`config.mk`:
```
export PLATFORM = asap7
export DESIGN_NAME = egress_drain
export DESIGN_NICKNAME = d
export VERILOG_FILES = /design/src/rtl/egress_drain_pkg.sv /design/src/rtl/egress_drain_rr_arbiter4.sv /design/src/rtl/egress_drain.sv
export SDC_FILE = /design/constraint.sdc
export NUM_CORES = 1
export LEC_CHECK = 0
export BUFFER_PORTS_ARGS = -buffer_cell BUFx2_ASAP7_75t_R
export CORE_MARGIN = 2
export CORE_UTILIZATION = 60
export CORNER = TC
export CTS_CLUSTER_SIZE = 24
export DETAILED_ROUTE_END_ITERATION = 8
export PLACE_DENSITY = 0.88
export SETUP_SLACK_MARGIN = 10.0
export SLEW_MARGIN = 10
export SYNTH_ARGS = -nofsm -noshare
export SYNTH_HDL_FRONTEND = slang
export SYNTH_SLANG_ARGS = --single-unit
```
`constraint.sdc`:
```
# times in ps, capacitances in fF
create_clock -name clk -period 640 [get_ports clk]
set_input_delay 32 -clock clk [delete_from_list [all_inputs] [get_ports clk]]
set_output_delay 32 -clock clk [all_outputs]
set_load 10 [all_outputs]
```
`src/rtl/egress_drain_pkg.sv`:
```
// Shared widths, state encoding and word layout for the egress drain block.
package egress_drain_pkg;

   localparam int unsigned WORD_W    = 10;
   localparam int unsigned CLASS_W   = 2;
   localparam int unsigned PAYLOAD_W = WORD_W - CLASS_W;
   localparam int unsigned CNT_W     = 5;
   localparam int unsigned NUM_FIFO  = 4;
   localparam int unsigned IDX_W     = $clog2(NUM_FIFO);

   typedef enum logic [1:0] {
      ST_INIT   = 2'd0,
      ST_IDLE   = 2'd1,
      ST_ACTIVE = 2'd2
   } state_e;

   typedef struct packed {
      logic [CLASS_W-1:0]   cls;
      logic [PAYLOAD_W-1:0] payload;
   } word_t;

endpackage

```
`src/rtl/egress_drain_rr_arbiter4.sv`:
```
// Four-way round-robin pop arbiter with registered one-hot grant.
// The source granted last cycle is masked because its empty flag is still stale.
module rr_arbiter4
   import egress_drain_pkg::*;
(
   input  logic                clk,
   input  logic                reset,
   input  logic                en_i,
   input  logic [NUM_FIFO-1:0] req_i,
   output logic [NUM_FIFO-1:0] gnt_o,
   output logic [IDX_W-1:0]    gnt_idx_o
);

   logic [NUM_FIFO-1:0] gnt_q, gnt_d;
   logic [IDX_W-1:0]    idx_q, idx_d;
   logic [IDX_W-1:0]    ptr_q, ptr_d;
   logic [NUM_FIFO-1:0] elig_c;
   logic [IDX_W-1:0]    cand_c;
   logic                found_c;

   always_ff @(posedge clk or negedge reset) begin
      if (!reset) begin
         gnt_q <= '0;
         idx_q <= '0;
         ptr_q <= IDX_W'(NUM_FIFO - 1);
      end else begin
         gnt_q <= gnt_d;
         idx_q <= idx_d;
         ptr_q <= ptr_d;
      end
   end

   // Search starts one past the last granted source.
   always_comb begin
      gnt_d   = '0;
      idx_d   = idx_q;
      ptr_d   = ptr_q;
      found_c = 1'b0;
      cand_c  = '0;
      elig_c  = req_i & ~gnt_q;
      if (en_i) begin
         for (int unsigned k = 1; k <= NUM_FIFO; k++) begin
            cand_c = IDX_W'(32'(ptr_q) + k);
            if (!found_c && elig_c[cand_c]) begin
               found_c       = 1'b1;
               gnt_d[cand_c] = 1'b1;
               idx_d         = cand_c;
               ptr_d         = cand_c;
            end
         end
      end
   end

   assign gnt_o     = gnt_q;
   assign gnt_idx_o = idx_q;

endmodule

```
`src/rtl/egress_drain.sv`:
```
// Drains four output FIFOs round-robin to a single downstream port and keeps
// per-source delivery counters readable through a request port.
module egress_drain
   import egress_drain_pkg::*;
(
   input  logic              clk,
   input  logic              reset,
   input  logic              init,
   input  logic [WORD_W-1:0] fifo4_out,
   input  logic [WORD_W-1:0] fifo5_out,
   input  logic [WORD_W-1:0] fifo6_out,
   input  logic [WORD_W-1:0] fifo7_out,
   input  logic              empty4,
   input  logic              empty5,
   input  logic              empty6,
   input  logic              empty7,
   input  logic              ready_in,
   input  logic              req,
   input  logic [IDX_W-1:0]  idx,
   output logic              pop4,
   output logic              pop5,
   output logic              pop6,
   output logic              pop7,
   output logic [WORD_W-1:0] data_out,
   output logic              valid_out,
   output logic [IDX_W-1:0]  src_out,
   output logic [CNT_W-1:0]  data_cnt,
   output logic              valid_cnt,
   output logic              idle
);

   state_e              state_q, state_d;
   logic                inflight_q, inflight_d;
   logic [IDX_W-1:0]    src_q, src_d;
   logic [CNT_W-1:0]    cnt_q [NUM_FIFO];
   logic [CNT_W-1:0]    cnt_d [NUM_FIFO];
   logic [CNT_W-1:0]    data_cnt_q, data_cnt_d;
   logic                valid_cnt_q, valid_cnt_d;
   logic                idle_q, idle_d;

   logic [NUM_FIFO-1:0] empty_vec;
   logic [NUM_FIFO-1:0] pop_vec;
   logic [IDX_W-1:0]    gnt_idx;
   logic                arb_en_c;
   logic                all_empty_c;
   word_t               fifo_word [NUM_FIFO];

   assign empty_vec   = {empty7, empty6, empty5, empty4};
   assign all_empty_c = &empty_vec;
   assign arb_en_c    = (state_q == ST_ACTIVE) && ready_in && !init;

   rr_arbiter4 u_arb (
      .clk       (clk),
      .reset     (reset),
      .en_i      (arb_en_c),
      .req_i     (~empty_vec),
      .gnt_o     (pop_vec),
      .gnt_idx_o (gnt_idx)
   );

   assign {pop7, pop6, pop5, pop4} = pop_vec;

   // FIFO read data is registered at the source, so the delivered word is a
   // mux of it steered by the registered in-flight source.
   assign fifo_word[0] = word_t'(fifo4_out);
   assign fifo_word[1] = word_t'(fifo5_out);
   assign fifo_word[2] = word_t'(fifo6_out);
   assign fifo_word[3] = word_t'(fifo7_out);
   assign data_out     = inflight_q ? fifo_word[src_q] : '0;
   assign valid_out    = inflight_q;
   assign src_out      = src_q;
   assign data_cnt     = data_cnt_q;
   assign valid_cnt    = valid_cnt_q;
   assign idle         = idle_q;

   always_ff @(posedge clk or negedge reset) begin
      if (!reset) begin
         state_q     <= ST_INIT;
         inflight_q  <= 1'b0;
         src_q       <= '0;
         data_cnt_q  <= '0;
         valid_cnt_q <= 1'b0;
         idle_q      <= 1'b0;
         for (int unsigned i = 0; i < NUM_FIFO; i++) cnt_q[i] <= '0;
      end else begin
         state_q     <= state_d;
         inflight_q  <= inflight_d;
         src_q       <= src_d;
         data_cnt_q  <= data_cnt_d;
         valid_cnt_q <= valid_cnt_d;
         idle_q      <= idle_d;
         for (int unsigned i = 0; i < NUM_FIFO; i++) cnt_q[i] <= cnt_d[i];
      end
   end

   always_comb begin
      state_d     = state_q;
      inflight_d  = (|pop_vec) && !init;
      src_d       = (|pop_vec) ? gnt_idx : src_q;
      cnt_d       = cnt_q;
      valid_cnt_d = req;
      data_cnt_d  = req ? cnt_q[idx] : data_cnt_q;

      if (init) begin
         state_d = ST_INIT;
      end else begin
         unique case (state_q)
            ST_INIT:   state_d = ST_IDLE;
            ST_IDLE:   if (!all_empty_c) state_d = ST_ACTIVE;
            ST_ACTIVE: if (all_empty_c && !(|pop_vec) && !inflight_q) state_d = ST_IDLE;
            default:   state_d = ST_INIT;
         endcase
      end

      // Counters read before this cycle's increment, so a coinciding req sees the old value.
      if (init || state_q == ST_INIT) begin
         for (int unsigned i = 0; i < NUM_FIFO; i++) cnt_d[i] = '0;
      end else if (inflight_q) begin
         cnt_d[src_q] = cnt_q[src_q] + CNT_W'(1);
      end

      idle_d = (state_d == ST_IDLE);
   end

endmodule

```
==> reports/summary.txt, run 1 <==
Synth Flop Type - DFFASRHQNx1
Post-Route WL - 956 µm
Synth Warn # - 1
TritonCTS buffer count - 5
Yosys top cell area share - 0.345
Initial Utilization - 0.631
Post-synthesis xor/xnor area fraction - 0.0317
Syn avg cell area - 0.129 µm²
Switch Pwr - 0.135 mW
Compound-Gate Fraction of Synth Area - 0.298
Crit path capture type - flop
DR vias/cell - 7.07
Count leader, synth - INVx1
Detailed Route Iter0 Violations - 88
Delay-heaviest family, CP - flip-flops
Crit path buf inv count - 1
Wirelength per Cell - 1.92 µm
Ys async rst share - 1.00
CP startpoint kind - flop
Critical path arrival - 448 ps
Net switching fraction of the power - 0.469
First-pass GRT wire length - 1.47 mm
Peak supply drop - 1.68 mV
Half-perimeter wire length after placement - 743 µm
Critical Path RT - 675 ps
DP Cell Count - 484
Status - completed
Share of cells above drive strength 1 - 0.437
CORE AREA - 67.8 µm²
NumNets Final - 487
Hold Crit Class - in2async
CTS tree - done
I/O Buffers - 74
Final Critical Period - 413 ps
Die Span Y - 12.4 µm
Setup_tns - 0 ps
ANT cells - 0
Top cells by area, synth - DFFASRHQNx1 35%, OA211x2 8.4%, AO21x1 6.7%
TritonCTS Sinks - 39
CTS clk-pin slew, worst paths - 38 ps
Worst path max stage delay - 126 ps
Adder-cell share of the synthesized area - 0
CTS H-tree lvls - 2
Largest area contributor in the netlist - DFFASRHQNx1
Cts repair resizes - 0
P_int - 0.153 mW
Final Cycle Share - 0.646
RD Place Congestion - 0.592
Gr usage total - 0.0728
Area growth syn-to-layout - 18.0%
Sequential fraction of the synthesis area - 0.345
Number of hold-slack violations in the final timing report - 0
Final cell count without fillers - 497
# Post-CTS Setup Buffers - 0
Gate power share - 0.594
DRC Markers - 0
Leakage - 36.9 nW
Die Width - 12.4 µm
Synth cell types - 36
Yosys reg bits - 39
IO Count - 75
Largest net degree at the start of global routing - 40
Filler cells - 389
Clk Latency, worst-skew pair - 55 ps
Worst Tran Pin Value - 183 ps
Main combinational cell family by area after synthesis - compound AO/OA/AOI/OAI gates
Slowest cell on the critical path - DFFASRHQNx1
Hold_buf cts - 3
RSZ-0062 raised after global routing - false
Critical path class - reg2reg
Vias in the first global route - 3097
Die Area - 155 µm²
Pwr Density - 5700 mW/mm²
CTS root buf - BUFx2
Global route total overflow - 0
Top cells by count, synth - 42 x INVx1, 39 x DFFASRHQNx1, 33 x AO21x1, 31 x OA211x2, 29 x AND2x2
Final setup vio count - 0
Crit-path cells - INVx1, OA211x2, OA222x2, AND2x4, XOR2x1, OAI22x1
Setup Skew - 5.23 ps
Max Buffers Root-to-Sink - 2
Post-synth design cell area - 42.8 µm²
Clock share of power - 0.145
Rel. slew slack - 0.429
Max-Cap Viols - 0
Flop pwr share - 0.262
Cell count after synthesis - 331
Vias - 3515
DRT Pass-1 Iters - 2
CP Max Fanout - 21
Final ANT Viol Nets - 0
# rows - 30
Max Transition Viols Final - 0
Simple-Gate Fraction of Synth Area - 0.222
Achievable Freq - 2420 MHz
[cell families after synthesis]
family                    after synthesis
xor gates and xnor gates                8
buffers and inverters                  65
and+or+nand+nor                       105
AOI/OAI and AO/OA                     113
DFF                                    39
other                                   1
[worst paths after layout]
check / slack, ps / start / cells after the start / to
max: 227 / src_out[0] / 6 / cnt_q[14]
min in group clk: 15 / req / 3 / valid_cnt
min reg2reg: 56 / cnt_q[19] / 1 / cnt_q[19]
max reg2reg: 227 / src_out[0] / 6 / cnt_q[14]
min: 13 / reset / 2 / u_arb.gnt_o[3]
max in group asynchronous: 539 / reset / 2 / u_arb.ptr_q[1]
[sequential cells by signal, indices dropped and copies added (netlist names)]
signal	cells
valid_cnt	1
valid_out	1
u_arb.gnt_idx_o	2
cnt_q	20
state_q	1
u_arb.ptr_q	2
data_cnt	5
u_arb.gnt_o	4
src_out	2
idle	1
[power groups by stage]
stage / Clock [mW] / Sequential (mW) / Combinational (mW)
2_1_floorplan: 0 / 0.0614 / 0.187
3_3_place_gp: 0 / 0.0767 / 0.168
3_5_place_dp: 0 / 0.0772 / 0.169
4_1_cts: 0.0418 / 0.0754 / 0.170
5_1_grt: 0.0442 / 0.0764 / 0.177
6_report: 0.0417 / 0.0754 / 0.171
[metal layers]
layer / vias up / GRT usage / routed length [µm] / share of wire
M1: 1302 / - / - / -
M2: 1896 / 0.170 / 346 / 0.36
M3: 267 / 0.140 / 438 / 0.46
M4: 50 / 0.0152 / 115 / 0.12
M5: 0 / 0.0308 / 55 / 0.058
M6: 0 / 0 / 0 / 0
M7: - / 0 / 0 / 0
[final cells by class]
class / instances / area [µm²] / share of cell area
multi-input combinational: 226 / 23.6 / 0.467
clock buffer: 6 / 0.569 / 0.0113
inverter: 45 / 2.07 / 0.0410
timing repair buffer: 80 / 5.85 / 0.116
clock inverter: 2 / 0.175 / 0.00346
tie: 39 / 1.71 / 0.0338
sequential: 39 / 14.8 / 0.293
tap: 60 / 1.75 / 0.0346
[cells in the final DEF (no fill, tap or decap)]
cell type    Yosys  routed
TIEHIx1          1      39
XNOR2x1          3       3
OR4x1            1       1
AND2x4           2       2
OA211x2         31      31
INVx3            2       3
AO32x1           4       4
OA21x2          15      15
BUFx10           0       1
XNOR2x2          3       3
BUFx3            3       1
AND2x2          29      29
BUFx2            9      84
OR2x2           14      14
DFFASRHQNx1     39      39
INVx4            1       1
NAND2x1         25      25
XOR2x1           2       2
AO221x1          1       1
AO22x1           1       1
OR4x2            2       2
AO211x2          1       1
AOI22x1          2       2
NOR2x1          11      11
INVx5            0       1
OAI21x1          5       5
AND3x1           3       3
OAI22x1         17      17
AND4x1           5       5
AND5x1           2       2
INVx1           42      42
AO21x1          33      33
AO21x2           2       2
OA222x2          1       1
OR3x1           11      11
[per-stage QoR]
step                worst slack, ps   util  power, mW  hold WS (ps)  instance area, µm²
floorplan                       347      -      0.248          5.33                44.5
global placement                243  0.729      0.245          45.1                49.4
detailed placement              236  0.729      0.246          45.9                49.4
CTS                             233  0.743      0.287          1.97                50.4
global route                    214  0.745      0.298          12.2                50.5
finish                          227  0.745      0.288          13.2                50.5
Power figures use the tool's default switching activity.
==> run 2, diff against run 1 <==
CORE_UTILIZATION = 50   (was 60)
PLACE_DENSITY = 0.78   (was 0.88)
clock period = 340 ps   (was 640 ps; I/O delays follow)
==> reports/summary.txt, run 2 (synthesis gave the netlist of run 1 again) <==
Failing checks - negative hold slack
Critical path class - reg2out
Most crowded layer after global routing - M3
Max reg flops - 20
Vias - 3460
Final Cycle Share - 0.950
Crit path capture type - output pin
Rel. slew slack - 0.412
Die Width - 13.3 µm
Setup Skew - 5.70 ps
Die Area - 176 µm²
Max Buffers Root-to-Sink - 2
Commonest non-fill, non-tap cell in the layout - BUFx2
M2 Use GR - 0.122
# rows - 33
Filler cells - 456
CTS clk-pin slew, worst paths - 40 ps
Clk Latency, worst-skew pair - 55 ps
IO Count - 75
Initial Utilization - 0.523
CTS root buf - BUFx2
Die Span Y - 13.3 µm
Slowest cell on the critical path - DFFASRHQNx1
Final Util - 0.629
Crit-path cells - BUFx6f, INVx5, AO21x1, OR2x2, OA211x2, BUFx3
DRC Markers - 0
Half-perimeter wire length after placement - 789 µm
Status - finished, violations left
Max-Cap Viols - 0
CP Max Fanout - 25
M3 WL post-DR - 514 µm
TritonCTS buffer count - 5
Worst Tran Pin Value - 188 ps
Routed wl M4 - 73 µm
Hold Crit Class - in2async
RSZ-0062 raised after global routing - false
NumNets Final - 493
GRT M4 Usage - 0.0158
Worst path max stage delay - 69 ps
Achievable Freq - 3100 MHz
Final ANT Viol Nets - 0
Wl on M2 - 311 µm
Setup_tns - 0 ps
Critical Path RT - 323 ps
Max Transition Viols Final - 0
Number of hold-slack violations in the final timing report - 1
Gr usage total - 0.0657
Worst hold slack - -0.420 ps
Leakage - 38.2 nW
Most frequent cells in the layout - 76 x BUFx2, 42 x INVx1, 39 x DFFASRHQNx1, 39 x TIEHIx1, 33 x AO21x1
Largest net degree at the start of global routing - 40
Vias in the first global route - 3225
Pwr Density - 10900 mW/mm²
CTS H-tree lvls - 2
CP startpoint kind - flop
Wirelength per Cell - 1.94 µm
Final cell count without fillers - 509
I/O Buffers - 74
Area growth syn-to-layout - 20.1%
ANT cells - 0
CTS tree - done
DP Cell Count - 494
Detailed Route Iter0 Violations - 87
Reg with most FFs - cnt_q
Delay-heaviest family, CP - buffers and inverters
GR M3 Demand/Resource - 0.143
Final setup vio count - 0
CORE AREA - 81.8 µm²
Share of cells above drive strength 1 - 0.445
Global route total overflow - 0
Crit path buf inv count - 3
TritonCTS Sinks - 39
Peak supply drop - 3.55 mV
DRT Pass-1 Iters - 4
DR vias/cell - 6.80
Final Critical Period - 323 ps
Critical path arrival - 306 ps
First-pass GRT wire length - 1.54 mm
RD Place Congestion - 0.588
Post-Route WL - 989 µm
run 2: changes by cell type in the layout (fill, tap and decap cells not counted), sizes merged:
| cell | previous run | this run |
|---|---|---|
| BUF | 86 | 93 |
| INV | 47 | 46 |
run 2: worst paths after layout:
check	startpoint	slack [ps]	to	cells past startpoint
setup / recovery	src_out[1]	17	data_out[7]	6
setup reg to reg	src_out[1]	34	cnt_q[3]	7
hold reg to reg	cnt_q[6]	55	cnt_q[6]	1
min in group clk	init	4	idle	4
max in group asynchronous	reset	246	u_arb.ptr_q[0]	2
hold / removal	reset	-0.4	cnt_q[14]	2
run 2: final cells by class:
| type | count | area, µm² | share of cell area |
|---|---|---|---|
| Clock buffer | 7 | 0.642 | 0.0125 |
| Tie cell | 39 | 1.71 | 0.0332 |
| Multi-Input combinational cell | 226 | 23.6 | 0.459 |
| Sequential cell | 39 | 14.8 | 0.288 |
| Inverter | 45 | 2.10 | 0.0408 |
| Timing Repair Buffer | 86 | 6.56 | 0.128 |
| Clock inverter | 1 | 0.0875 | 0.00170 |
| Tap cell | 66 | 1.92 | 0.0374 |
run 2: metal layers:
layer / vias up / part of all wire
M2: 1834 / 0.31
M7: - / 0
M1: 1314 / -
M4: 80 / 0.074
M3: 232 / 0.52
M5: 0 / 0.090
M6: 0 / 0
run 2: what timing repair did:
item / CTS / global route
resized for setup: 4 / 11
hold buffers: 6 / 0
gates cloned: 0 / 0
setup endpoints to repair: 10 / 10
setup buffers: 0 / 1
hold endpoints to repair: 46 / 0
run 2: stage by stage:
step                instance area [µm²]  hold slack [ps]  power (mW)  worst slack (ps)
finish                             51.4           -0.420       0.559              16.9
global route                       51.4             1.20       0.578              9.90
CTS                                51.1             2.39       0.554              11.8
detailed placement                 49.9             29.5       0.475              38.4
global placement                   49.9             29.5       0.470              44.7
floorplan                          44.5            -9.67       0.468              53.9
run 2: report_power, final:
part | switching (mW) | internal (mW)
combinational | 0.196 | 0.163
clock | 0.0452 | 0.0315
sequential | 0.0171 | 0.106
==> run 3, diff against run 2 <==
PLACE_DENSITY = 0.87   (was 0.78)
==> reports/summary.txt, run 3 (synthesis gave the netlist of run 1 again) <==
CTS H-tree lvls - 2
Max-Cap Viols - 0
DRT Pass-1 Iters - 4
Number of hold-slack violations in the final timing report - 5
Worst hold slack - -0.620 ps
CTS tree - done
Die Span Y - 13.3 µm
Most frequent cells in the layout - 82 x BUFx2, 42 x INVx1, 39 x DFFASRHQNx1, 39 x TIEHIx1, 33 x AO21x1
Critical Path RT - 323 ps
CTS clk-pin slew, worst paths - 37 ps
Peak supply drop - 3.97 mV
# Post-CTS Setup Buffers - 0
Power consumption - 0.564 mW
Failing checks - negative hold slack
Area growth syn-to-layout - 20.3%
Largest net degree at the start of global routing - 40
Final Cycle Share - 0.953
Achievable Freq - 3080 MHz
Most crowded layer after global routing - M3
Vias - 3403
CP startpoint kind - flop
Max reg flops - 20
DP Worst Slack - 58.6 ps
TritonCTS buffer count - 5
Max Transition Viols Final - 0
TritonCTS Sinks - 39
Die Area - 176 µm²
M2 Use GR - 0.123
Global route total overflow - 0
Reg with most FFs - cnt_q
Final ANT Viol Nets - 0
DP Cell Count - 494
Max Buffers Root-to-Sink - 2
Final cell count without fillers - 509
Leakage - 38.1 nW
First-pass GRT wire length - 1.55 mm
GRT M4 Usage - 0.0167
Final Critical Period - 324 ps
Clk Latency, worst-skew pair - 54 ps
Setup ws final - 15.8 ps
DRC Markers - 0
# rows - 33
RSZ-0062 raised after global routing - true
Status - finished, violations left
DR vias/cell - 6.69
Detailed Route Iter0 Violations - 124
IO Count - 75
Half-perimeter wire length after placement - 783 µm
Gr usage total - 0.0651
Share of cells above drive strength 1 - 0.445
Initial Utilization - 0.523
CTS root buf - BUFx2
Setup Skew - 5.85 ps
Critical path class - reg2out
CORE AREA - 81.8 µm²
Pwr Density - 10900 mW/mm²
Rel. slew slack - 0.416
Crit path capture type - output pin
Die Width - 13.3 µm
NumNets Final - 493
ANT cells - 0
Hold Crit Class - in2async
CP Max Fanout - 23
Setup_tns - 0 ps
Final setup vio count - 0
RD Place Congestion - 0.559
Vias in the first global route - 3353
Commonest non-fill, non-tap cell in the layout - BUFx2
Post-Route WL - 968 µm
I/O Buffers - 74
Wirelength per Cell - 1.90 µm
GR M3 Demand/Resource - 0.137
Worst Tran Pin Value - 187 ps
Critical path arrival - 307 ps
-- run 3: through the flow --
stage,utilization,cell area (µm²)
6_report,0.629,51.5
3_5_place_dp,0.611,50.0
2_1_floorplan,-,44.5
4_1_cts,0.627,51.2
3_3_place_gp,0.611,50.0
5_1_grt,0.629,51.5
-- run 3: path summary, 6_finish.rpt --
path                           startpoint              to  cells after the start  slack [ps]
max                            src_out[1]     data_out[8]                      6          16
min                                 reset       cnt_q[11]                      2        -0.6
max reg2reg                u_arb.ptr_q[1]  u_arb.ptr_q[0]                      5          51
min reg2reg                      cnt_q[9]        cnt_q[9]                      1          55
max in group asynchronous           reset  u_arb.ptr_q[1]                      2         246
min in group clk                 ready_in  u_arb.gnt_o[1]                      3           7
-- run 3: timing repair --
action / CTS / global route
resized for setup: 1 / 7
endpoints found under the hold margin: 46 / 1
setup endpoints to repair: 10 / 10
cloned: 0 / 0
hold buffers: 6 / 1
-- run 3: power by group --
group	leakage (nW)	switching [mW]	internal (mW)	total [mW]
Sequential	5.90	0.0164	0.106	0.123
Clock	0.964	0.0450	0.0383	0.0833
Combinational	31.2	0.194	0.163	0.358
-- run 3: area by class of cell --
| type | instances | area, µm² |
|---|---|---|
| clock inverters | 1 | 0.0729 |
| well taps | 66 | 1.92 |
| fillers | 421 | 30.3 |
| repair buffers | 86 | 6.55 |
| flip-flops and latches | 39 | 14.8 |
| tie cells | 39 | 1.71 |
| multi-input cells | 226 | 23.6 |
| inverters | 45 | 2.10 |
| clock buffers | 7 | 0.744 |
-- run 3: metal layers --
| layer | wire length [µm] | share of wire | vias up |
|---|---|---|---|
| M4 | 81 | 0.084 | 68 |
| M2 | 293 | 0.30 | 1784 |
| M6 | 0 | 0 | 0 |
| M5 | 97 | 0.10 | 0 |
| M1 | - | - | 1314 |
| M3 | 496 | 0.51 | 237 |
| M7 | 0 | 0 | - |
-- run 3: worst max-delay path: stages (launching register included) --
cell and delay (ps):
DFFASRHQNx1 71, BUFx10 36, INVx5 20, AO21x1 27
OR2x2 22, OA211x2 34, BUFx2 36
